This design was run with a modified .lib file in place of the original IHP SG13G2 PDK's. Gate delays, capacitances and power were changed (see the excerpt below), so these are not the results of the original IHP SG13G2. The PDK's .lef, .gds and wire RC files are unchanged.

<file path="src/rtl/uart_pkg.sv">
// rtl/uart_pkg.sv - shared types, defaults and helpers for the UART receiver
//
// Purpose: receiver FSM state type, default frame geometry, bit-centre
//          position and the 3-sample majority vote.
// Ports:   none (package).
package uart_pkg;

  typedef enum logic [2:0] {
    IDLE,
    START,
    DATA,
    STOP,
    BREAK
  } rx_state_t;

  localparam int unsigned DEF_WORD_SIZE   = 8;
  localparam int unsigned DEF_PACKET_SIZE = DEF_WORD_SIZE + 2;
  localparam int unsigned DEF_PULSE_WIDTH = 868;

  // Counter value at the nominal centre of a bit period.
  function automatic int unsigned mid_of(input int unsigned pulse_width);
    return pulse_width / 2;
  endfunction

  function automatic logic majority3(input logic a, input logic b, input logic c);
    return (a & b) | (a & c) | (b & c);
  endfunction

endpackage

</file>
<file path="src/rtl/uart_rx_sync_sampler.sv">
// rtl/uart_rx_sync_sampler.sv - rx synchroniser, falling-edge detect and bit-centre sampler
//
// Purpose: brings the asynchronous rx line into the clk domain, flags its
//          falling edge, runs the per-bit counter and majority-votes three
//          samples taken at MID-1, MID and MID+1.
// Ports:
//   clk, rst          clock, synchronous active-high reset
//   rx                asynchronous serial input, idle high
//   clear_i           hold the bit counter at 0 on the next edge
//   rx_s_o            synchronised rx
//   fall_o            rx_s has just gone 1 -> 0
//   sample_valid_o    counter is at MID+1; sample_bit_o is the voted bit
//   sample_bit_o      majority of the three centre samples
//   wrap_o            counter is at its last value of the bit period
module uart_rx_sync_sampler
  import uart_pkg::*;
#(
  parameter int unsigned PULSE_WIDTH = DEF_PULSE_WIDTH
) (
  input  logic clk,
  input  logic rst,
  input  logic rx,
  input  logic clear_i,
  output logic rx_s_o,
  output logic fall_o,
  output logic sample_valid_o,
  output logic sample_bit_o,
  output logic wrap_o
);

  localparam int unsigned CNT_W = $clog2(PULSE_WIDTH);
  localparam logic [CNT_W-1:0] CNT_MID_M1 = CNT_W'(mid_of(PULSE_WIDTH) - 1);
  localparam logic [CNT_W-1:0] CNT_MID    = CNT_W'(mid_of(PULSE_WIDTH));
  localparam logic [CNT_W-1:0] CNT_MID_P1 = CNT_W'(mid_of(PULSE_WIDTH) + 1);
  localparam logic [CNT_W-1:0] CNT_LAST   = CNT_W'(PULSE_WIDTH - 1);

  logic             rx_meta_q;
  logic             rx_s_q;
  logic             rx_prev_q;
  logic [CNT_W-1:0] cnt_q;
  logic [CNT_W-1:0] cnt_d;
  logic             samp0_q;
  logic             samp1_q;

  always_comb begin
    cnt_d = cnt_q + CNT_W'(1);
    if (clear_i || (cnt_q == CNT_LAST)) begin
      cnt_d = '0;
    end
  end

  always_ff @(posedge clk) begin
    if (rst) begin
      rx_meta_q <= 1'b1;
      rx_s_q    <= 1'b1;
      rx_prev_q <= 1'b1;
      cnt_q     <= '0;
      samp0_q   <= 1'b1;
      samp1_q   <= 1'b1;
    end else begin
      rx_meta_q <= rx;
      rx_s_q    <= rx_meta_q;
      rx_prev_q <= rx_s_q;
      cnt_q     <= cnt_d;
      if (cnt_q == CNT_MID_M1) begin
        samp0_q <= rx_s_q;
      end
      if (cnt_q == CNT_MID) begin
        samp1_q <= rx_s_q;
      end
    end
  end

  // The third vote is the live MID+1 sample, so the decision lands on the
  // same edge as the last sample instead of one cycle later.
  assign rx_s_o         = rx_s_q;
  assign fall_o         = rx_prev_q & ~rx_s_q;
  assign sample_valid_o = (cnt_q == CNT_MID_P1);
  assign sample_bit_o   = majority3(samp0_q, samp1_q, rx_s_q);
  assign wrap_o         = (cnt_q == CNT_LAST);

endmodule

</file>
<file path="src/rtl/uart_rx_sampled.sv">
// rtl/uart_rx_sampled.sv - 8N1 UART receiver with majority sampling and ready/valid output
//
// Purpose: frames the synchronised rx stream (start, WORD_SIZE data bits LSB
//          first, stop), delivers words on a ready/valid port and reports
//          framing errors and overruns as one-cycle pulses.
// Ports:
//   clk, rst       clock, synchronous active-high reset
//   rx             asynchronous serial line, idle high
//   rx_ready       consumer accepts the word when rx_valid && rx_ready
//   data_bits_rx   received word, stable while rx_valid is high
//   rx_valid       word available
//   frame_err      one-cycle pulse: stop bit sampled low
//   overrun        one-cycle pulse: word completed while the previous one is unaccepted
//   busy           receiver is not idle
module uart_rx_sampled
  import uart_pkg::*;
#(
  parameter int unsigned WORD_SIZE   = DEF_WORD_SIZE,
  parameter int unsigned PULSE_WIDTH = DEF_PULSE_WIDTH,
  parameter int unsigned PACKET_SIZE = DEF_PACKET_SIZE
) (
  input  logic                 clk,
  input  logic                 rst,
  input  logic                 rx,
  input  logic                 rx_ready,
  output logic [WORD_SIZE-1:0] data_bits_rx,
  output logic                 rx_valid,
  output logic                 frame_err,
  output logic                 overrun,
  output logic                 busy
);

  localparam int unsigned IDX_W = $clog2(WORD_SIZE);
  // Last data slot: frame length minus start, stop and the zero-based offset.
  localparam logic [IDX_W-1:0] IDX_LAST = IDX_W'(PACKET_SIZE - 3);

  rx_state_t            state_q, state_d;
  logic [IDX_W-1:0]     idx_q, idx_d;
  logic [WORD_SIZE-1:0] shreg_q, shreg_d;
  logic [WORD_SIZE-1:0] data_q;
  logic                 valid_q;
  logic                 frame_err_q;
  logic                 overrun_q;

  logic rx_s;
  logic fall;
  logic sample_valid;
  logic sample_bit;
  logic wrap;
  logic cnt_clear;
  logic deliver;
  logic stop_bad;

  uart_rx_sync_sampler #(
    .PULSE_WIDTH(PULSE_WIDTH)
  ) u_sampler (
    .clk           (clk),
    .rst           (rst),
    .rx            (rx),
    .clear_i       (cnt_clear),
    .rx_s_o        (rx_s),
    .fall_o        (fall),
    .sample_valid_o(sample_valid),
    .sample_bit_o  (sample_bit),
    .wrap_o        (wrap)
  );

  always_comb begin
    state_d  = state_q;
    idx_d    = idx_q;
    shreg_d  = shreg_q;
    deliver  = 1'b0;
    stop_bad = 1'b0;
    unique case (state_q)
      IDLE: begin
        if (fall) begin
          state_d = START;
        end
      end
      START: begin
        // A start bit that votes high was a glitch: drop it silently.
        if (sample_valid && sample_bit) begin
          state_d = IDLE;
        end else if (wrap) begin
          state_d = DATA;
          idx_d   = '0;
        end
      end
      DATA: begin
        if (sample_valid) begin
          shreg_d[idx_q] = sample_bit;
        end
        if (wrap) begin
          if (idx_q == IDX_LAST) begin
            state_d = STOP;
          end else begin
            idx_d = idx_q + IDX_W'(1);
          end
        end
      end
      STOP: begin
        // Leave STOP at the centre sample, not at the end of the bit, so a
        // start bit that follows immediately is still seen as a fresh edge.
        if (sample_valid) begin
          if (sample_bit) begin
            deliver = 1'b1;
            state_d = IDLE;
          end else begin
            stop_bad = 1'b1;
            state_d  = BREAK;
          end
        end
      end
      BREAK: begin
        if (rx_s) begin
          state_d = IDLE;
        end
      end
      default: state_d = IDLE;
    endcase
  end

  // The counter runs only while a frame is in progress; in IDLE it rests at 0
  // so the edge-detect cycle itself is count 0.
  assign cnt_clear = (state_d == IDLE) || (state_d == BREAK);

  always_ff @(posedge clk) begin
    if (rst) begin
      state_q     <= IDLE;
      idx_q       <= '0;
      shreg_q     <= '0;
      data_q      <= '0;
      valid_q     <= 1'b0;
      frame_err_q <= 1'b0;
      overrun_q   <= 1'b0;
    end else begin
      state_q     <= state_d;
      idx_q       <= idx_d;
      shreg_q     <= shreg_d;
      frame_err_q <= stop_bad;
      overrun_q   <= deliver && valid_q && !rx_ready;
      if (deliver && (!valid_q || rx_ready)) begin
        data_q  <= shreg_q;
        valid_q <= 1'b1;
      end else if (valid_q && rx_ready) begin
        valid_q <= 1'b0;
      end
    end
  end

  assign data_bits_rx = data_q;
  assign rx_valid     = valid_q;
  assign frame_err    = frame_err_q;
  assign overrun      = overrun_q;
  assign busy         = (state_q != IDLE);

endmodule

</file>
<file path="config.mk">
export PLATFORM = ihp-sg13g2
export DESIGN_NAME = uart_rx_sampled
export DESIGN_NICKNAME = d
export VERILOG_FILES = /design/src/rtl/uart_pkg.sv /design/src/rtl/uart_rx_sync_sampler.sv /design/src/rtl/uart_rx_sampled.sv
export SDC_FILE = /design/constraint.sdc
export NUM_CORES = 1
export LEC_CHECK = 0
export ABC_AREA = 1
export BUFFER_PORTS_ARGS = -buffer_cell sg13g2_buf_2
export CAP_MARGIN = 20
export CORE_MARGIN = 22
export CORE_UTILIZATION = 45
export DETAILED_ROUTE_END_ITERATION = 8
export LIB_FILES = /design/modified/sg13g2_stdcell_typ_1p20V_25C.lib
export SYNTH_ARGS = -nofsm -noshare
export SYNTH_HDL_FRONTEND = slang
export SYNTH_HIERARCHICAL = 1
export SYNTH_SLANG_ARGS = --single-unit
export TNS_END_PERCENT = 20
</file>
<file path="constraint.sdc">
create_clock -name clk -period 5.4 [get_ports clk]
set_input_delay 0.81 -clock clk [delete_from_list [all_inputs] [get_ports clk]]
set_output_delay 0.81 -clock clk [all_outputs]
set_load 0.005 [all_outputs]
</file>
<file path="ihp-sg13g2_excerpts/config.mk">
# Excerpt of ihp-sg13g2/config.mk
# A value set with ?= is a default, which the design's own settings replace.
export DONT_USE_CELLS += \
sg13g2_lgcp_1 \
sg13g2_sighold \
sg13g2_slgcp_1 \
sg13g2_dfrbp_2
export CORE_MARGIN ?= 17.5
export PLACE_DENSITY ?= 0.65
export MIN_ROUTING_LAYER    ?= Metal2
export MAX_ROUTING_LAYER    ?= Metal5
</file>
<file path="ihp-sg13g2_excerpts/tech.lef">
# Excerpt of ihp-sg13g2/lef/sg13g2_tech.lef
LAYER Metal2
  TYPE ROUTING ;
  DIRECTION VERTICAL ;
  PITCH 0.48 ;
  WIDTH 0.20 ;
END Metal2
LAYER Metal3
  TYPE ROUTING ;
  DIRECTION HORIZONTAL ;
  PITCH 0.42 ;
  WIDTH 0.20 ;
END Metal3
LAYER Metal4
  TYPE ROUTING ;
  DIRECTION VERTICAL ;
  PITCH 0.48 ;
  WIDTH 0.20 ;
END Metal4
LAYER Metal5
  TYPE ROUTING ;
  DIRECTION HORIZONTAL ;
  PITCH 0.42 ;
  WIDTH 0.20 ;
END Metal5
# Excerpt of ihp-sg13g2/lef/sg13g2_stdcell.lef
SITE CoreSite
  CLASS CORE ;
  SIZE 0.48 BY 3.78 ;
END CoreSite
</file>
<file path="ihp-sg13g2_excerpts/setRC.tcl">
# Excerpt of ihp-sg13g2/setRC.tcl
# Resistance in kohm and capacitance in pF, per um of wire. Final timing uses extracted values instead.
set_layer_rc -layer Metal2 -resistance 2.53519E-03 -capacitance 1.69121E-04
set_layer_rc -layer Metal3 -resistance 1.54329E-03 -capacitance 1.82832E-04
set_layer_rc -layer Metal4 -resistance 6.31424E-04 -capacitance 1.66454E-04
set_layer_rc -layer Metal5 -resistance 6.84051E-04 -capacitance 8.57431E-05
set_wire_rc -signal -resistance 2.07259E-03 -capacitance 1.73072E-04
set_wire_rc -clock -resistance 2.48603E-03 -capacitance 1.44812E-04
</file>
<file path="ihp-sg13g2_excerpts/modified/cells.lib">
/* Modified .lib (not the original IHP SG13G2 values) */
/* An excerpt, not the whole library; the values are the modified ones that the flow read. Cells:
   for some kinds of gate, the type with the most total area after synthesis of the first run. Some
   cells of the worst setup path after synthesis of the first run are included. Delay tables are
   given for some arcs of that path, cut to the rows and columns near its slews and loads. Further
   tables are examples, with their first few index points only. Everything else is left out. */
/* /design/modified/sg13g2_stdcell_typ_1p20V_25C.lib (modified) */
library (sg13g2_stdcell_typ_1p20V_25C) {
  delay_model : table_lookup;
  capacitive_load_unit (1,pf);
  leakage_power_unit : "1pW";
  time_unit : "1ns";
  voltage_unit : "1V";
  input_threshold_pct_fall : 50;
  input_threshold_pct_rise : 50;
  nom_voltage : 1.2;
  output_threshold_pct_fall : 50;
  output_threshold_pct_rise : 50;
  slew_lower_threshold_pct_fall : 20;
  slew_lower_threshold_pct_rise : 20;
  slew_upper_threshold_pct_fall : 80;
  slew_upper_threshold_pct_rise : 80;
  power_lut_template (POWER_7x7ds1) {
    variable_1 : input_transition_time;
    variable_2 : total_output_net_capacitance;
  }
  lu_table_template (TIMING_DELAY_7x7ds1) {
    variable_1 : input_net_transition;
    variable_2 : total_output_net_capacitance;
  }
  power_lut_template (passive_POWER_7x1ds1) {
    variable_1 : input_transition_time;
  }
  cell (sg13g2_a21oi_1) {
    area : 9.072;
    cell_leakage_power : 128.214;
    pin (Y) {
      direction : "output";
      function : "!((A1*A2)+B1)";
      max_capacitance : 0.3;
      timing () {
        related_pin : "A2";
        timing_sense : negative_unate;
        timing_type : combinational;
        cell_fall (TIMING_DELAY_7x7ds1) {
          index_1 ("0.0966, 0.174, 0.3294");
          index_2 ("0.001, 0.0234");
          values ( \
            "0.0732505, 0.177339", \
            "0.0923705, 0.210002", \
            "0.118964, 0.26387" \
          );
        }
      }
      internal_power () {
        related_pin : "B1";
        rise_power (POWER_7x7ds1) {
          index_1 ("0.0186, 0.0966");
          index_2 ("0.001, 0.0234");
          values ( \
            "0.00321898, 0.00386123", \
            "0.00313366, 0.00350401" \
          );
        }
      }
    }
    pin (A1) {
      direction : "input";
      capacitance : 0.00253169;
      rise_capacitance : 0.00250817;
      fall_capacitance : 0.00255521;
    }
    pin (A2) {
      direction : "input";
      capacitance : 0.00256157;
      rise_capacitance : 0.00260049;
      fall_capacitance : 0.00252265;
    }
    pin (B1) {
      direction : "input";
      capacitance : 0.00241776;
      rise_capacitance : 0.00247699;
      fall_capacitance : 0.00235854;
    }
  }
  cell (sg13g2_buf_1) {
    area : 7.2576;
    cell_leakage_power : 221.737;
    pin (X) {
      direction : "output";
      function : "A";
      max_capacitance : 0.3;
    }
    pin (A) {
      direction : "input";
      capacitance : 0.00205968;
      rise_capacitance : 0.00208638;
      fall_capacitance : 0.00203299;
    }
  }
  cell (sg13g2_buf_2) {
    area : 9.072;
    pin (X) {
      direction : "output";
      function : "A";
      max_capacitance : 0.6;
      timing () {
        related_pin : "A";
        timing_sense : positive_unate;
        timing_type : combinational;
        cell_rise (TIMING_DELAY_7x7ds1) {
          index_1 ("0.0186, 0.0966");
          index_2 ("0.001, 0.0468, 0.078");
          values ( \
            "0.0622358, 0.140084, 0.188663", \
            "0.103794, 0.182843, 0.231368" \
          );
        }
      }
    }
    pin (A) {
      direction : "input";
      capacitance : 0.00238353;
      rise_capacitance : 0.00242333;
      fall_capacitance : 0.00234372;
    }
  }
  cell (sg13g2_dfrbpq_1) {
    area : 48.9888;
    cell_leakage_power : 791.3;
    pin (Q) {
      direction : "output";
      function : "IQ";
      max_capacitance : 0.3;
      timing () {
        related_pin : "CLK";
        timing_sense : non_unate;
        timing_type : rising_edge;
        cell_rise (TIMING_DELAY_7x7ds1) {
          index_1 ("0.0186, 0.0966, 0.174");
          index_2 ("0.001, 0.0234");
          values ( \
            "0.26573, 0.376645", \
            "0.329601, 0.441493", \
            "0.373238, 0.484925" \
          );
        }
      }
    }
    pin (CLK) {
      direction : "input";
      capacitance : 0.00290816;
      rise_capacitance : 0.00311782;
      fall_capacitance : 0.00266357;
      internal_power () {
        rise_power (passive_POWER_7x1ds1) {
          index_1 ("0.0186, 0.0966");
          values ( \
            "0.0153551, 0.0148181" \
          );
        }
      }
    }
    pin (D) {
      direction : "input";
      capacitance : 0.0014906;
      rise_capacitance : 0.00148001;
      fall_capacitance : 0.00150121;
    }
    pin (RESET_B) {
      direction : "input";
      capacitance : 0.00534099;
      rise_capacitance : 0.00535142;
      fall_capacitance : 0.0053323;
    }
    ff (IQ,IQN) {
      clear : "RESET_B'";
      clocked_on : "CLK";
      next_state : "D";
    }
  }
  cell (sg13g2_inv_1) {
    area : 5.4432;
    cell_leakage_power : 107.105;
    pin (Y) {
      direction : "output";
      function : "!(A)";
      max_capacitance : 0.3;
      timing () {
        related_pin : "A";
        timing_sense : negative_unate;
        timing_type : combinational;
        cell_rise (TIMING_DELAY_7x7ds1) {
          index_1 ("0.0186, 0.0966");
          index_2 ("0.001, 0.0234, 0.039");
          values ( \
            "0.0217986, 0.0899907, 0.135825", \
            "0.0422234, 0.135022, 0.182683" \
          );
        }
      }
      internal_power () {
        related_pin : "A";
        rise_power (POWER_7x7ds1) {
          index_1 ("0.0186, 0.0966");
          index_2 ("0.001, 0.0234, 0.039");
          values ( \
            "0.00220164, 0.00283117, 0.00282251", \
            "0.00220098, 0.00248073, 0.00259189" \
          );
        }
      }
    }
    pin (A) {
      direction : "input";
      capacitance : 0.00200722;
      rise_capacitance : 0.00204344;
      fall_capacitance : 0.001971;
    }
  }
  cell (sg13g2_nand2_1) {
    area : 7.2576;
    cell_leakage_power : 155.179;
    pin (Y) {
      direction : "output";
      function : "!(A*B)";
      max_capacitance : 0.3;
      timing () {
        related_pin : "A";
        timing_sense : negative_unate;
        timing_type : combinational;
        cell_fall (TIMING_DELAY_7x7ds1) {
          index_1 ("0.0186, 0.0966");
          index_2 ("0.001, 0.0234, 0.039");
          values ( \
            "0.0373851, 0.153936, 0.232975", \
            "0.0656347, 0.205343, 0.285419" \
          );
        }
      }
    }
    pin (A) {
      direction : "input";
      capacitance : 0.00253962;
      rise_capacitance : 0.00257632;
      fall_capacitance : 0.00250291;
    }
    pin (B) {
      direction : "input";
      capacitance : 0.00262075;
      rise_capacitance : 0.00272451;
      fall_capacitance : 0.00251698;
    }
  }
  cell (sg13g2_nor2_1) {
    area : 7.2576;
    cell_leakage_power : 130.19;
    pin (Y) {
      direction : "output";
      function : "!(A+B)";
      max_capacitance : 0.3;
      timing () {
        related_pin : "B";
        timing_sense : negative_unate;
        timing_type : combinational;
        cell_rise (TIMING_DELAY_7x7ds1) {
          index_1 ("0.174, 0.3294, 0.6408");
          index_2 ("0.001, 0.0234");
          values ( \
            "0.113785, 0.380683", \
            "0.140934, 0.474734", \
            "0.177483, 0.616081" \
          );
        }
      }
    }
    pin (A) {
      direction : "input";
      capacitance : 0.00301027;
      rise_capacitance : 0.00298206;
      fall_capacitance : 0.00303849;
    }
    pin (B) {
      direction : "input";
      capacitance : 0.00288987;
      rise_capacitance : 0.00296284;
      fall_capacitance : 0.00281689;
    }
  }
  cell (sg13g2_o21ai_1) {
    area : 9.072;
    cell_leakage_power : 269.743;
    pin (Y) {
      direction : "output";
      function : "!((A1+A2)*B1)";
      max_capacitance : 0.3;
      timing () {
        related_pin : "A1";
        timing_sense : negative_unate;
        timing_type : combinational;
        cell_rise (TIMING_DELAY_7x7ds1) {
          index_1 ("0.0186, 0.0966");
          index_2 ("0.001, 0.0234");
          values ( \
            "0.0634994, 0.212446", \
            "0.0905809, 0.24323" \
          );
        }
      }
    }
    pin (A1) {
      direction : "input";
      capacitance : 0.00276467;
      rise_capacitance : 0.00284063;
      fall_capacitance : 0.00268871;
    }
    pin (A2) {
      direction : "input";
      capacitance : 0.00273929;
      rise_capacitance : 0.00289258;
      fall_capacitance : 0.002586;
    }
    pin (B1) {
      direction : "input";
      capacitance : 0.0026319;
      rise_capacitance : 0.00270569;
      fall_capacitance : 0.0025581;
    }
  }
  cell (sg13g2_or3_1) {
    area : 12.7008;
    cell_leakage_power : 242.627;
    pin (X) {
      direction : "output";
      function : "(A+B+C)";
      max_capacitance : 0.3;
      timing () {
        related_pin : "A";
        timing_sense : positive_unate;
        timing_type : combinational;
        cell_rise (TIMING_DELAY_7x7ds1) {
          index_1 ("0.0186, 0.0966, 0.174");
          index_2 ("0.001, 0.0234");
          values ( \
            "0.0619741, 0.126909", \
            "0.101224, 0.166538", \
            "0.127909, 0.194271" \
          );
        }
      }
    }
    pin (A) {
      direction : "input";
      capacitance : 0.00238669;
      rise_capacitance : 0.00239643;
      fall_capacitance : 0.00237697;
    }
    pin (B) {
      direction : "input";
      capacitance : 0.00232542;
      rise_capacitance : 0.00235923;
      fall_capacitance : 0.00229161;
    }
    pin (C) {
      direction : "input";
      capacitance : 0.00221083;
      rise_capacitance : 0.00229944;
      fall_capacitance : 0.00212224;
    }
  }
  cell (sg13g2_tiehi) {
    area : 7.2576;
    cell_leakage_power : 90.5831;
    pin (L_HI) {
      direction : "output";
      function : "1";
    }
  }
  cell (sg13g2_xor2_1) {
    area : 14.5152;
    cell_leakage_power : 327.126;
    pin (X) {
      direction : "output";
      function : "(A^B)";
      max_capacitance : 0.3;
      timing () {
        related_pin : "A";
        timing_sense : non_unate;
        timing_type : combinational;
        cell_rise (TIMING_DELAY_7x7ds1) {
          index_1 ("0.0186, 0.0966, 0.174");
          index_2 ("0.001, 0.0234");
          values ( \
            "0.0910256, 0.295534", \
            "0.135376, 0.346839", \
            "0.162518, 0.390027" \
          );
        }
      }
    }
    pin (A) {
      direction : "input";
      capacitance : 0.00488348;
      rise_capacitance : 0.0049416;
      fall_capacitance : 0.00482535;
    }
    pin (B) {
      direction : "input";
      capacitance : 0.00436527;
      rise_capacitance : 0.00443425;
      fall_capacitance : 0.00429628;
    }
  }
}
</file>
(results with the modified .lib)
# Word-level counts from Yosys, hierarchy flattened
# Cells that the tools add are included.
dict set report word_totals {
  regBits 40
  in_bits 4
  out_inout_bits 12
  elab_cells 83
}
dict set report classes {
  addsub 2
  order_cmp 2
  eq_ne 14
  muxes 23
  bitwise_logic 9
  n_reduce_logical 20
}
# cell count
set ops {}
lappend ops {{3-bit two-way mux} 12}
lappend ops {{10-bit by 9-bit == test with 1-bit output, second input constant} 3}
lappend ops {{3-bit one-hot mux with 5 select lines} 1}
lappend ops {{10-bit by 1-bit adder with 10-bit output, second input constant} 1}
lappend ops {{10-bit == test, second input constant} 1}
lappend ops {{3-bit == test, second input constant} 3}
lappend ops {{8-bit bitwise mux} 1}
lappend ops {{1-bit two-way mux} 7}
lappend ops {{3-bit by 2-bit == test with 1-bit output, second input constant} 2}
lappend ops {{1-bit logical AND} 6}
lappend ops {{3-bit logical NOT} 2}
lappend ops {{3-bit one-hot mux with 2 select lines} 1}
lappend ops {{5-bit AND reduction} 1}
lappend ops {{1-bit bitwise AND} 4}
lappend ops {{3-bit by 4-bit < comparator with 1-bit output, second input constant} 1}
lappend ops {{2-bit by 1-bit != test with 1-bit output, second input constant} 2}
lappend ops {{2-bit != test, second input constant} 2}
lappend ops {{2-bit nonzero test} 2}
lappend ops {{3-bit by 1-bit adder with 3-bit output, second input constant} 1}
lappend ops {{1-bit demux with 3-bit select} 1}
lappend ops {{3-bit by 1-bit == test with 1-bit output, second input constant} 1}
lappend ops {{3-bit by 1-bit >= comparator with 1-bit output, second input constant} 1}
lappend ops {{1-bit logical OR} 3}
lappend ops {{1-bit inverter} 3}
lappend ops {{6 further kinds} 8}

# Logic depth before layout (Yosys ltp)
# Gate-level depths: netlist of the first run.
dict set report depth {
  ltp_word 10
  depth_mapped 13
  mapped_depth_nobuf 13
}

# Cells and area by module
# Netlist of the first run, hierarchy kept.
# mod n_inst cells_per_inst area_each_um2 seq_area_each_um2
set modules_own_cells {}
lappend modules_own_cells {uart_rx_sampled 1 147 2229.9 1224.7}
lappend modules_own_cells {uart_rx_sync_sampler 1 91 1337.2 734.8}

# Worst setup path after synthesis of the first run
# Ideal clock, no wire load.
dict set report synth_timing {
  kind {register to register}
  startpoint {register u_sampler.cnt_q[7]}
  endpoint {register u_sampler.cnt_q[6]}
  setup_ns 0.231
  t_arrival_ns 1.717
  required_ns 5.169
  path_slack_ns 3.452
  stages_incl_launch_ff 14
  path_buffers 1
  synth_period_minus_slack_ns 1.948
  cell_sequence {dfrbpq_1 > nand2_1 > inv_1 > nand4_1 > nor2_1 > a21oi_1 > nand2_1 > nand2_1 > a21oi_1 > nand2_1 > inv_1 > or3_1 > buf_2 > nor3_1}
}
dict set report synth_via {
  elab_chain_cells 8
  word_cells_on_any_way 13
  classes_between {eq/ne: 3; mux: 5; reduce/logical: 5}
}
# item line_no
set synth_rtl {}
lappend synth_rtl {{start: declaration} uart_rx_sync_sampler.sv:40} ;# logic [CNT_W-1:0] cnt_q;
lappend synth_rtl {{start signal: assignment} uart_rx_sync_sampler.sv:64} ;# cnt_q <= cnt_d;
lappend synth_rtl {{10-bit by 9-bit == test with 1-bit output (*)} uart_rx_sync_sampler.sv:78} ;# assign sample_valid_o = (cnt_q == CNT_MID_P1);
lappend synth_rtl {{net sample_valid} uart_rx_sampled.sv:47} ;# logic sample_valid;
lappend synth_rtl {{1-bit logical AND} uart_rx_sampled.sv:82} ;# if (sample_valid && sample_bit) begin
lappend synth_rtl {{3-bit two-way mux} uart_rx_sampled.sv:82}
lappend synth_rtl {{3-bit one-hot mux with 5 select lines (*)} uart_rx_sampled.sv:74} ;# unique case (state_q)
lappend synth_rtl {{3-bit == test or 3-bit logical NOT (tied branches)} uart_rx_sampled.sv:125} ;# assign cnt_clear = (state_d == IDLE) || (state_d == BREAK);
lappend synth_rtl {{1-bit logical OR (*)} uart_rx_sampled.sv:125}
lappend synth_rtl {{net cnt_clear} uart_rx_sampled.sv:50} ;# logic cnt_clear;
lappend synth_rtl {{1-bit logical OR (*)} uart_rx_sync_sampler.sv:47} ;# if (clear_i || (cnt_q == CNT_LAST)) begin
lappend synth_rtl {{2-bit OR reduction (no source line) (*)} --}
# The timed path passes the listed nets; every way through them passes the cells marked *.
# A chain may end at the register's enable or synchronous reset.

# Worst setup path after layout of the first run
dict set report layout_timing {
  startpoint {register u_sampler.cnt_q[7]}
  endpoint {register u_sampler.cnt_q[4]}
}
# The elaborated chain is that of the path after synthesis.

# The excerpt's cells in the synthesized netlist of the first run
# cell count total_area_um2
set synth_cells_by_type {}
lappend synth_cells_by_type {dfrbpq_1 40 1959.6}
lappend synth_cells_by_type {a21oi_1 30 272.2}
lappend synth_cells_by_type {inv_1 47 255.8}
lappend synth_cells_by_type {nand2_1 30 217.7}
lappend synth_cells_by_type {o21ai_1 24 217.7}
lappend synth_cells_by_type {nor2_1 11 79.8}
lappend synth_cells_by_type {buf_1 3 21.8}
lappend synth_cells_by_type {tiehi 2 14.5}
lappend synth_cells_by_type {xor2_1 1 14.5}
lappend synth_cells_by_type {or3_1 1 12.7}
lappend synth_cells_by_type {buf_2 1 9.1}
lappend synth_cells_by_type {{other types (12)} 48 491.7}
lappend synth_cells_by_type {{all cells} 238 3567.1}

# Worst setup path after synthesis of the first run, arc by arc
# Ideal clock, no wire load.
dict set report synth_launch {
  kind {register to register}
  launch_clk_at_ns 0.0000
}
# cell pins edges input_slew_ns fanout load_cap_pF cell_delay_ns
set synth_path_arcs {}
lappend synth_path_arcs {dfrbpq_1 {CLK -> Q} {rise -> rise} 0.0000 6 0.0159 0.3243}
lappend synth_path_arcs {nand2_1 {B -> Y} {rise -> fall} 0.1266 1 0.0020 0.0869}
lappend synth_path_arcs {inv_1 {A -> Y} {fall -> rise} 0.0515 1 0.0027 0.0365}
lappend synth_path_arcs {nand4_1 {B -> Y} {rise -> fall} 0.0279 4 0.0100 0.1808}
lappend synth_path_arcs {nor2_1 {B -> Y} {fall -> rise} 0.1807 7 0.0193 0.3354}
lappend synth_path_arcs {a21oi_1 {A2 -> Y} {rise -> fall} 0.3095 1 0.0025 0.1250}
lappend synth_path_arcs {nand2_1 {A -> Y} {fall -> rise} 0.0723 3 0.0080 0.0769}
lappend synth_path_arcs {nand2_1 {A -> Y} {rise -> fall} 0.0697 3 0.0076 0.0946}
lappend synth_path_arcs {a21oi_1 {A1 -> Y} {fall -> rise} 0.0780 2 0.0057 0.0961}
lappend synth_path_arcs {nand2_1 {B -> Y} {rise -> fall} 0.0894 1 0.0020 0.0768}
lappend synth_path_arcs {inv_1 {A -> Y} {fall -> rise} 0.0462 2 0.0053 0.0439}
lappend synth_path_arcs {or3_1 {A -> X} {rise -> rise} 0.0373 1 0.0024 0.0755}
lappend synth_path_arcs {buf_2 {A -> X} {rise -> rise} 0.0264 8 0.0222 0.1025}
lappend synth_path_arcs {nor3_1 {C -> Y} {rise -> fall} 0.0626 1 0.0015 0.0621}
dict set report synth_path_end {
  t_arrival_ns 1.7173
  required_ns 5.1690
  path_slack_ns 3.4517
}

(results with the modified .lib)
==> key figures, run 1 <==
Global routing
  • Antenna violations before repair: 0
  • Total congestion overflow: 0
  • Wire length of the first global-routing pass: 8.172 mm
  • Via count of the first global-routing pass: 1520
  • Tot GR Track Use: 4.160%
  • Maximum number of pins on one net before global-route repair: 9

Critical path
  • Count of buffer and inverter cells on the critical path: 2
  • Worst setup path class: reg -> reg
  • Critical-path maximum fanout: 8
  • Largest incremental delay on the critical path: 0.44 ns
  • Cells traversed along the worst timing path: nand2_1 > inv_1 > nand4_1 > nor2_1 > a21oi_1 > nand2_1 > nand2_1 > a21oi_1 > nand2_1 > inv_1 > or3_1 > nor3_1
  • Most used cell, CP: nand2_1
  • R2R depth: 12
  • CP Launch Type: flip-flop
  • Kind of end point of the critical path: flip-flop
  • Critical path's top delay family: simple AND/OR/NAND/NOR gates
  • Worst path required time: 5.44 ns
  • Max stage delay cell, worst path: nor2_1
  • CP arrival: 2.34 ns
  • Path length in cells of the critical path: 12

Logic synthesis
  • Post-synth top cells: 47 x inv_1, 40 x dfrbpq_1, 30 x a21oi_1, 30 x nand2_1, 24 x o21ai_1
  • Proportion of netlist area held by the largest area contributor: 54.93%
  • Cell types occupying the most area after synthesis: dfrbpq_1 55%, a21oi_1 7.6%, inv_1 7.2%
  • Post-synth design cell area: 3567 µm²
  • Yosys warns: 4
  • Flip-flop cell with the highest count after synthesis: dfrbpq_1
  • Number of cells produced by synthesis: 238
  • Cell taking the most area after synthesis: dfrbpq_1
  • Register area share after synthesis: 54.93%
  • Register bit total from synthesis: 40
  • Most instantiated library cell after synthesis: inv_1
  • Count of unique library cells instantiated by Yosys: 23
  • Synthesized area divided by synthesized cell count: 14.99 µm²

STA
  • Transition time at the pin with the least slew margin: 0.4106 ns
  • Unrepaired setup endpoints after global routing: no
  • Final Skew: 0.006762 ns
  • Final max-slew violation count: 0
  • Final setup viols: 0
  • Pins over their fanout limit: 0
  • Summed negative setup slack over all endpoints: 0 ns
  • Worst rel slew slack: 83.62%
  • Final worst-path cycle share: 42.55%
  • Final period demand of the worst path: 2.298 ns
  • Total count of hold-check failures in the final report: 0
  • Maximum clock frequency: 435.2 MHz

Min path
  • Type of the tightest min-delay check: reg -> reg
  • Hold Path Depth: 2

Finish
  • P&R area growth vs syn: 15.16%
  • Area occupied by registers: 1960 µm²
  • Fraction of layout cells with a size suffix above 1: 10.30%
  • Cell area after layout: 4108 µm²
  • ANT cells: 0
  • Filler cell count in the final layout: 453
  • Total number of nets in the final design: 307
  • Multi-input logic area: 1259 µm²

CTS
  • Gates resized, CTS repair: 0
  • Source-to-sink clock delay at the later pin of the worst-skew pair: 0.26 ns
  • CTS Hold Buffers Added: 0
  • Largest buffer count on any clock path: 2
  • CTS Buf Count: 9
  • CTS clk-pin slew, worst paths: 0.05 ns
  • Post-CTS setup buffer count: 0
  • H-Tree Depth: 3
  • CTS root buf: buf_4
  • Clk sink count: 40
  • Clock tree from TritonCTS: done

Power
  • Static Leak: 374.3 nW
  • Largest voltage drop on the vdd net: 0.002482 V
  • Power per Cell Area: 170.0 nW/µm²

Floorplan
  • Starting Density: 46.20%
  • Number of top-level design ports: 16
  • Die Outline Area: 17700 µm²
  • Tap cells: 0
  • Vert. Die Dim: 133.0 µm
  • Die outline width: 133.0 µm
  • # rows: 23
  • Placeable core region: 7720 µm²

Placed design
  • Total of buffers placed on input and output ports: 15
  • Placer's final routability congestion estimate: 0.4588
  • Total half-perimeter wirelength after legalization and detailed placement: 3.906 mm
  • Post-place instance area: 3977 µm²

Flow run
  • Count of max-cap constraint violations: 0

Run status
  • Result of the run: completed

Detailed routing
  • DRT antenna net count: 0
  • Average via count per standard cell: 5.216
  • Wire length after detailed routing: 4.969 mm
  • Total via count after detailed routing: 1570
  • Number of DRC violations after detailed-routing iteration 0: 54
  • DRC violation count after routing: 0
  • Length of the first detailed-routing pass in iterations: 4
  • DR WL/cell: 16.51 µm
-- stage by stage --
stage | hold slack [ns] | utilization (%) | cells | setup WS [ns] | total power, W
after floorplan | 0.4086 | - | 276 | 3.452 | 0.0005684
after global placement | 0.4127 | 51.52 | 292 | 3.143 | 0.0005716
after detailed placement | 0.4204 | 51.52 | 292 | 3.123 | 0.0005718
after CTS | 0.4419 | 53.21 | 301 | 3.102 | 0.0007030
after global routing | 0.4586 | 53.21 | 301 | 2.839 | 0.0007155
final | 0.4364 | 53.21 | 301 | 3.102 | 0.0006984
-- worst reg2reg max path, stage delays in order, from the launching register on --
cell	delay (ns)
dfrbpq_1	0.39
nand2_1	0.10
inv_1	0.04
nand4_1	0.21
nor2_1	0.44
a21oi_1	0.14
nand2_1	0.09
nand2_1	0.13
a21oi_1	0.11
nand2_1	0.09
inv_1	0.05
or3_1	0.18
nor3_1	0.11
-- layout by cell type (no fill, tap or decap) --
cell	instances
tiehi	40
nor2_1	11
nand2_2	1
nand2_1	30
buf_2	15
inv_1	47
buf_4	9
nor3_1	4
nor2b_2	1
nor2_2	2
a21oi_1	30
a22oi_1	1
o21ai_1	24
buf_1	6
dfrbpq_1	40
xor2_1	1
nor4_1	1
nand4_1	18
inv_8	1
nand2b_1	3
nand3_1	13
inv_2	2
or3_1	1
-- state kept, by name, indices dropped and copies added, names as in the netlist --
register	count
idx_q	3
data_bits_rx	8
u_sampler/rx_s_o	1
shreg_q	8
frame_err	1
u_sampler/samp0_q	1
overrun	1
u_sampler/cnt_q	10
u_sampler/samp1_q	1
u_sampler/rx_prev_q	1
u_sampler/rx_meta_q	1
rx_valid	1
state_q	3
-- power by group --
part	internal, W	switching, W
Sequential	0.000552	0.000000775
Combinational	0.00000358	0.00000859
Clock	0.0000701	0.0000635
Total	0.000625	0.0000728
-- cells by family (layout without fill, tap and decap cells) --
group / count (synthesis) / in the layout / share of synthesized area [%]
AO/OA/AOI/OAI: 55 / 55 / 14.04
XOR/XNOR: 1 / 1 / 0.4069
buffers and inverters: 55 / 80 / 9.359
flip-flops: 40 / 40 / 54.93
other: 2 / 40 / 0.4069
AND/OR/NAND/NOR: 85 / 85 / 20.85
-- layer usage --
metal / up-vias / GRT usage, % / wire length [µm] / share of wire [%]
Metal4: 0 / 0 / 82 / 1.7
Metal1: 903 / - / - / -
Metal3: 21 / 6.013 / 2077 / 42
Metal2: 646 / 11.30 / 2810 / 57
Metal5: - / 0 / 0 / 0
-- area by class of cell --
class                           instances  share of cell area, %
Sequential cell                        40                  47.70
Multi-Input combinational cell        141                  30.65
Tie cell                               40                  7.067
Inverter                               50                  7.023
Timing Repair Buffer                   21                  4.373
Clock buffer                            9                  3.180
-- final timing paths --
check | startpoint | to | slack (ns)
worst max-delay path | u_sampler/cnt_q[7] | u_sampler/cnt_q[4] | 3.10
worst min-delay path | data_bits_rx[3] | data_bits_rx[3] | 0.44
worst max register to register | u_sampler/cnt_q[7] | u_sampler/cnt_q[4] | 3.10
worst min register to register | data_bits_rx[3] | data_bits_rx[3] | 0.44
No activity file was read; power rests on OpenSTA's default activity.
==> inputs of run 2 (changes only) <==
--- a/config.mk
+++ b/config.mk
@@ -12,6 +12,7 @@
 export CORE_UTILIZATION = 45
 export DETAILED_ROUTE_END_ITERATION = 8
 export LIB_FILES = /design/modified/sg13g2_stdcell_typ_1p20V_25C.lib
+export PLACE_DENSITY = 0.67
 export SYNTH_ARGS = -nofsm -noshare
 export SYNTH_HDL_FRONTEND = slang
 export SYNTH_HIERARCHICAL = 1
==> constraint.sdc (replaced) <==
create_clock -name clk -period 1.9 [get_ports clk]
set_input_delay 0.285 -clock clk [delete_from_list [all_inputs] [get_ports clk]]
set_output_delay 0.285 -clock clk [all_outputs]
set_load 0.005 [all_outputs]
(results with the modified .lib)
==> run 2 against run 1 <==
Compared with the run above:
- non-clock buffer count grew 12
- critical path depth is the same
- hold slack lost 0.20 ns
- utilization grew 2.0 points
- clock power grew to 2.8 times the previous value
- clock skew shrank 0.0029 ns
- global-route usage grew 0.44 points
- register-to-register slack lost 3.0 ns
- highest routed layer unchanged
==> key figures, run 2 (same netlist as run 1, synthesis figures left out) <==
Run status
  • Result of the run: completed (unchanged)

Detailed routing
  • Metal3 routed WL: 2.102 mm (was 2.077 mm)
  • Total length of routed Metal4 wires: 102 µm (was 82 µm)
  • Wire length after detailed routing: 5.331 mm (was 4.969 mm)
  • DRT antenna net count: 0 (unchanged)
  • Length of the first detailed-routing pass in iterations: 4 (unchanged)
  • Average via count per standard cell: 5.188 (was 5.216)
  • Number of DRC violations after detailed-routing iteration 0: 76 (was 54)
  • DRC violation count after routing: 0 (unchanged)
  • Highest routing layer actually used: Metal4 (unchanged)
  • Metal2 routed wirelength after detailed routing: 3.126 mm (was 2.810 mm)
  • Total via count after detailed routing: 1624 (was 1570)
  • DR WL/cell: 17.03 µm (was 16.51 µm)

Power
  • Static Leak: 364.8 nW (was 374.3 nW)
  • Largest voltage drop on the vdd net: 0.005056 V (was 0.002482 V)
  • Power per Cell Area: 465.9 nW/µm² (was 170.0 nW/µm²)
  • Overall Power: 0.001987 W (was 0.0006984 W)

Floorplan
  • Number of top-level design ports: 16 (unchanged)
  • Placeable core region: 7720 µm² (unchanged)
  • Die outline width: 133.0 µm (unchanged)
  • # rows: 23 (unchanged)
  • Die Outline Area: 17700 µm² (unchanged)
  • Tap cells: 0 (unchanged)
  • Vert. Die Dim: 133.0 µm (unchanged)
  • Starting Density: 46.20% (unchanged)

Flow run
  • Count of max-cap constraint violations: 0 (unchanged)

STA
  • Slack of the critical path: 0.1169 ns (was 3.102 ns)
  • Final max-slew violation count: 0 (unchanged)
  • Final worst-path cycle share: 93.85% (was 42.55%)
  • Worst rel slew slack: 88.56% (was 83.62%)
  • Unrepaired setup endpoints after global routing: yes (was no)
  • Maximum clock frequency: 560.8 MHz (was 435.2 MHz)
  • Final period demand of the worst path: 1.783 ns (was 2.298 ns)
  • Total count of hold-check failures in the final report: 0 (unchanged)
  • Summed negative setup slack over all endpoints: 0 ns (unchanged)
  • Final setup viols: 0 (unchanged)
  • Pins over their fanout limit: 0 (unchanged)
  • Transition time at the pin with the least slew margin: 0.2869 ns (was 0.4106 ns)
  • Final Skew: 0.003816 ns (was 0.006762 ns)

CTS
  • CTS Buf Count: 9 (unchanged)
  • Source-to-sink clock delay at the later pin of the worst-skew pair: 0.25 ns (was 0.26 ns)
  • CTS Hold Buffers Added: 0 (unchanged)
  • CTS root buf: buf_4 (unchanged)
  • Clock tree from TritonCTS: done (unchanged)
  • Largest buffer count on any clock path: 2 (unchanged)
  • Clk sink count: 40 (unchanged)
  • CTS clk-pin slew, worst paths: 0.05 ns (about the same)
  • H-Tree Depth: 3 (unchanged)

Global routing
  • Total congestion overflow: 0 (unchanged)
  • Tot GR Track Use: 4.601% (was 4.160%)
  • Antenna violations before repair: 0 (unchanged)
  • Via count of the first global-routing pass: 1632 (was 1520)
  • Wire length of the first global-routing pass: 9.129 mm (was 8.172 mm)
  • Maximum number of pins on one net before global-route repair: 9 (unchanged)

Critical path
  • Capture point of the worst reg-to-reg path: u_sampler/cnt_q[3] (was u_sampler/cnt_q[4])
  • FF-to-FF Start: u_sampler/cnt_q[8] (was u_sampler/cnt_q[7])
  • CP arrival: 1.83 ns (was 2.34 ns)
  • R2R depth: 12 (unchanged)
  • Worst path required time: 1.94 ns (was 5.44 ns)
  • Worst setup path class: reg -> reg (unchanged)
  • Critical-path maximum fanout: 8 (unchanged)
  • R2R Setup Slk: 0.12 ns (was 3.10 ns)
  • Kind of end point of the critical path: flip-flop (unchanged)
  • CP Launch Type: flip-flop (unchanged)

Finish
  • Max reg flops: 10 (unchanged)
  • Total number of nets in the final design: 319 (was 307)
  • Final std cells w/o fill: 313 (was 301)
  • Most used cells in the layout excluding fill and tap cells: 46 x inv_1, 40 x tiehi, 33 x dfrbpq_1 (was 47 x inv_1, 40 x dfrbpq_1, 40 x tiehi)
  • ANT cells: 0 (unchanged)
  • Fraction of layout cells with a size suffix above 1: 16.61% (was 10.30%)
  • Filler cell count in the final layout: 439 (was 453)
  • Cell area after layout: 4264 µm² (was 4108 µm²)
  • P&R area growth vs syn: 19.53% (was 15.16%)
  • Largest register by flop count: u_sampler/cnt_q (unchanged)
  • Commonest non-fill, non-tap cell in the layout: inv_1 (unchanged)

Placed design
  • Post-place instance area: 4057 µm² (was 3977 µm²)
  • Total half-perimeter wirelength after legalization and detailed placement: 4.135 mm (was 3.906 mm)
  • Total of buffers placed on input and output ports: 15 (unchanged)
  • Worst slack, placed: 0.01344 ns (was 3.123 ns)
  • Placer's final routability congestion estimate: 0.4644 (was 0.4588)
  • Number of instances in the placed design: 302 (was 292)

Min path
  • Endpoint of the worst hold-timing path: u_sampler/rx_meta_q (was data_bits_rx[3])
  • Type of the tightest min-delay check: in -> reg (was reg -> reg)
  • Worst Hold Launch: rx (was data_bits_rx[3])
  • Hold Path Depth: 2 (unchanged)
==> run 2: critical path, cell delays in order (launching register included) <==
cell and delay (ns):
dfrbpq_2 0.33, nand2_1 0.07, inv_1 0.05, nand4_1 0.18, nor2_2 0.20, a21oi_1 0.11
nand2_2 0.07, nand2_1 0.07, a22oi_1 0.11, nand2_1 0.08, inv_1 0.07, or3_2 0.16
nor2_1 0.09
==> run 2: worst max-delay path by stage <==
stage / start / end / slack (ns)
3_5_place_dp: u_sampler/cnt_q[8] / u_sampler/cnt_q[6] / 0.01
5_1_grt: u_sampler/cnt_q[5] / u_sampler/cnt_q[3] / -0.06
3_3_place_gp: u_sampler/cnt_q[8] / u_sampler/cnt_q[6] / 0.07
6_report: u_sampler/cnt_q[8] / u_sampler/cnt_q[3] / 0.12
2_1_floorplan: u_sampler/cnt_q[7] / u_sampler/cnt_q[6] / 0.04
4_1_cts: u_sampler/cnt_q[8] / u_sampler/cnt_q[6] / 0.06
==> run 2: final cells by class <==
class / instances / area (µm²) / area share [%]
sequential: 40 / 1972 / 46.26
multi-input combinational: 141 / 1308 / 30.68
inverter: 50 / 290.3 / 6.809
tie: 40 / 290.3 / 6.809
timing repair buffer: 33 / 272.2 / 6.383
clock buffer: 9 / 130.6 / 3.064
==> run 2: repair_timing <==
| action | CTS | global route |
|---|---|---|
| setup buffers | 0 | 2 |
| pin swaps | 0 | 2 |
| hold endpoints to repair | 0 | 0 |
| setup endpoints to repair | 1 | 25 |
| resized for setup | 1 | 17 |
==> run 2: per-layer routing <==
metal | GRT usage, % | vias to the layer above
Metal5 | 0 | -
Metal4 | 0 | 0
Metal3 | 6.234 | 30
Metal2 | 13.05 | 670
Metal1 | - | 924
==> run 2: metrics by stage <==
stage	hold WS [ns]	util [%]
floorplan	0.3628	-
global placement	0.4132	52.55
detailed placement	0.4201	52.55
CTS	0.2244	54.27
global route	0.2167	55.23
finish	0.2370	55.23
==> run 2: report_power, final <==
| part | internal (W) | switching (W) |
|---|---|---|
| Combinational | 0.0000113 | 0.0000260 |
| Clock | 0.000199 | 0.000179 |
| Sequential | 0.00157 | 0.00000224 |
| Total | 0.00178 | 0.000207 |
==> inputs of run 3 (changes only) <==
--- a/config.mk
+++ b/config.mk
@@ -11,6 +11,7 @@
 export CORE_MARGIN = 22
 export CORE_UTILIZATION = 45
 export DETAILED_ROUTE_END_ITERATION = 8
+export GPL_TIMING_DRIVEN = 0
 export LIB_FILES = /design/modified/sg13g2_stdcell_typ_1p20V_25C.lib
 export PLACE_DENSITY = 0.67
 export SYNTH_ARGS = -nofsm -noshare
(results with the modified .lib)
==> run 3 against run 2 <==
Compared with the run above:
- hold slack got worse by 0.041 ns
- clock power barely moved
- fmax fell by 1.8%
- sequential share of layout area fell by 1.2 points
- count of clock-buffer cells in the layout did not move
- first-iteration DRC count fell by 38%
- total power rose by 0.18%
- global-route usage fell by 0.15 points
- design area rose by 2.7%
==> key figures, run 3 (same netlist as run 1, synthesis figures left out) <==
Floorplan
  • Tap cells: 0 (unchanged)
  • Starting Density: 46.20% (unchanged)
  • Die Outline Area: 17700 µm² (unchanged)
  • Vert. Die Dim: 133.0 µm (unchanged)
  • Number of top-level design ports: 16 (unchanged)
  • Die outline width: 133.0 µm (unchanged)
  • Placeable core region: 7720 µm² (unchanged)
  • # rows: 23 (unchanged)

CTS
  • CTS Hold Buffers Added: 0 (unchanged)
  • CTS root buf: buf_4 (unchanged)
  • H-Tree Depth: 3 (unchanged)
  • CTS Buf Count: 9 (unchanged)
  • Largest buffer count on any clock path: 2 (unchanged)
  • Clock tree from TritonCTS: done (unchanged)
  • Clk sink count: 40 (unchanged)
  • Source-to-sink clock delay at the later pin of the worst-skew pair: 0.25 ns (about the same)
  • CTS clk-pin slew, worst paths: 0.05 ns (about the same)

Detailed routing
  • DR WL/cell: 17.18 µm (was 17.03 µm)
  • Metal3 routed WL: 2.227 mm (was 2.102 mm)
  • Length of the first detailed-routing pass in iterations: 4 (unchanged)
  • Metal2 routed wirelength after detailed routing: 3.195 mm (was 3.126 mm)
  • Total length of routed Metal4 wires: 125 µm (was 102 µm)
  • DRT antenna net count: 0 (unchanged)
  • Wire length after detailed routing: 5.548 mm (was 5.331 mm)
  • Number of DRC violations after detailed-routing iteration 0: 47 (was 76)
  • DRC violation count after routing: 0 (unchanged)
  • Average via count per standard cell: 5.198 (was 5.188)
  • Total via count after detailed routing: 1679 (was 1624)

STA
  • Total count of hold-check failures in the final report: 0 (unchanged)
  • Final-layout worst hold slack: 0.1962 ns (was 0.2370 ns)
  • Final setup viols: 0 (unchanged)
  • Final period demand of the worst path: 1.817 ns (was 1.783 ns)
  • Worst rel slew slack: 88.97% (was 88.56%)
  • Maximum clock frequency: 550.5 MHz (was 560.8 MHz)
  • Pins over their fanout limit: 0 (unchanged)
  • Final worst-path cycle share: 95.61% (was 93.85%)
  • Final max-slew violation count: 0 (unchanged)
  • Transition time at the pin with the least slew margin: 0.2767 ns (was 0.2869 ns)
  • Final Skew: 0.004875 ns (was 0.003816 ns)

Finish
  • P&R area growth vs syn: 22.74% (was 19.53%)
  • Most used cells in the layout excluding fill and tap cells: 42 x inv_1, 40 x tiehi, 33 x dfrbpq_1 (was 46 x inv_1, 40 x tiehi, 33 x dfrbpq_1)
  • Cell area after layout: 4378 µm² (was 4264 µm²)
  • Commonest non-fill, non-tap cell in the layout: inv_1 (unchanged)
  • Total number of nets in the final design: 329 (was 319)
  • Fraction of layout cells with a size suffix above 1: 19.81% (was 16.61%)
  • Largest register by flop count: u_sampler/cnt_q (unchanged)
  • Filler cell count in the final layout: 443 (was 439)
  • ANT cells: 0 (unchanged)
  • Max reg flops: 10 (unchanged)

Critical path
  • Worst setup path class: reg -> reg (unchanged)
  • Kind of end point of the critical path: flip-flop (unchanged)
  • R2R Setup Slk: 0.08 ns (was 0.12 ns)
  • CP arrival: 1.84 ns (was 1.83 ns)
  • CP Launch Type: flip-flop (unchanged)
  • Worst path required time: 1.92 ns (was 1.94 ns)
  • Critical-path maximum fanout: 8 (unchanged)

Power
  • Largest voltage drop on the vdd net: 0.004023 V (was 0.005056 V)
  • Static Leak: 356.2 nW (was 364.8 nW)
  • Power per Cell Area: 454.6 nW/µm² (was 465.9 nW/µm²)

Global routing
  • Maximum number of pins on one net before global-route repair: 9 (unchanged)
  • Via count of the first global-routing pass: 1572 (was 1632)
  • Antenna violations before repair: 0 (unchanged)
  • Tot GR Track Use: 4.446% (was 4.601%)
  • Total congestion overflow: 0 (unchanged)
  • Wire length of the first global-routing pass: 8.805 mm (was 9.129 mm)

Placed design
  • Post-place instance area: 4019 µm² (was 4057 µm²)
  • Total half-perimeter wirelength after legalization and detailed placement: 4.055 mm (was 4.135 mm)
  • Placer's final routability congestion estimate: 0.4607 (was 0.4644)
  • Total of buffers placed on input and output ports: 15 (unchanged)

Run status
  • Result of the run: completed (unchanged)

Min path
  • Type of the tightest min-delay check: in -> reg (unchanged)

Flow run
  • Count of max-cap constraint violations: 0 (unchanged)
[run 3: final timing paths]
check | startpoint | endpoint | cells past startpoint
worst min register to register | u_sampler/rx_meta_q | u_sampler/rx_s_o | 1
worst max-delay path | u_sampler/cnt_q[7] | u_sampler/cnt_q[6] | 11
worst min-delay path | rst | shreg_q[0] | 2
worst max register to register | u_sampler/cnt_q[7] | u_sampler/cnt_q[6] | 11
[run 3: critical path: stages, from the launching register on]
cell and delay [ns]:
dfrbpq_2 0.34, buf_1 0.09, nor2_1 0.08, nand4_1 0.18, nor2_2 0.17, inv_2 0.08, nand2_1 0.07, a21oi_2 0.08
nand2_1 0.06, inv_2 0.04, or3_2 0.23, nor3_2 0.15
[run 3: final cells by class]
class                      count  area, µm²  area share [%]
tie                           40      290.3           6.631
inverter                      50      297.6           6.797
clock buffer                   9      130.6           2.984
sequential                    40       1972           45.05
multi-input combinational    141       1334           30.46
timing repair buffer          39      317.5           7.252
buffer                         4      36.29          0.8288
[run 3: timing repair]
action | CTS | global route
resized for setup | 6 | 23
endpoints found under the setup margin | 31 | 27
setup buffers | 5 | 14
pin swaps | 5 | 11
[run 3: layer usage]
| layer | share of wire (%) | GRT usage [%] | vias up |
|---|---|---|---|
| Metal1 | - | - | 946 |
| Metal3 | 40 | 6.133 | 25 |
| Metal2 | 58 | 12.28 | 708 |
| Metal4 | 2.3 | 0.1857 | 0 |
| Metal5 | 0 | 0 | - |
[run 3: report_power, final]
group,total (W),switching (W),internal (W)
combinational,0.0000401,0.0000276,0.0000124
clock,0.000379,0.000179,0.000199
sequential,0.00157,0.00000228,0.00157
[run 3: metrics by stage]
step / total power (W) / instances / TNS (ns) / util (%) / setup slack [ns]
final: 0.001990 / 323 / 0 / 56.71 / 0.08341
after CTS: 0.001997 / 309 / 0 / 54.38 / 0.008907
after global routing: 0.002036 / 323 / -0.1709 / 56.71 / -0.03952
after detailed placement: 0.001627 / 296 / -8.150 / 52.06 / -0.4185
after global placement: 0.001625 / 291 / -6.437 / 51.59 / -0.3985
after floorplan: 0.001615 / 276 / 0 / - / 0.04103
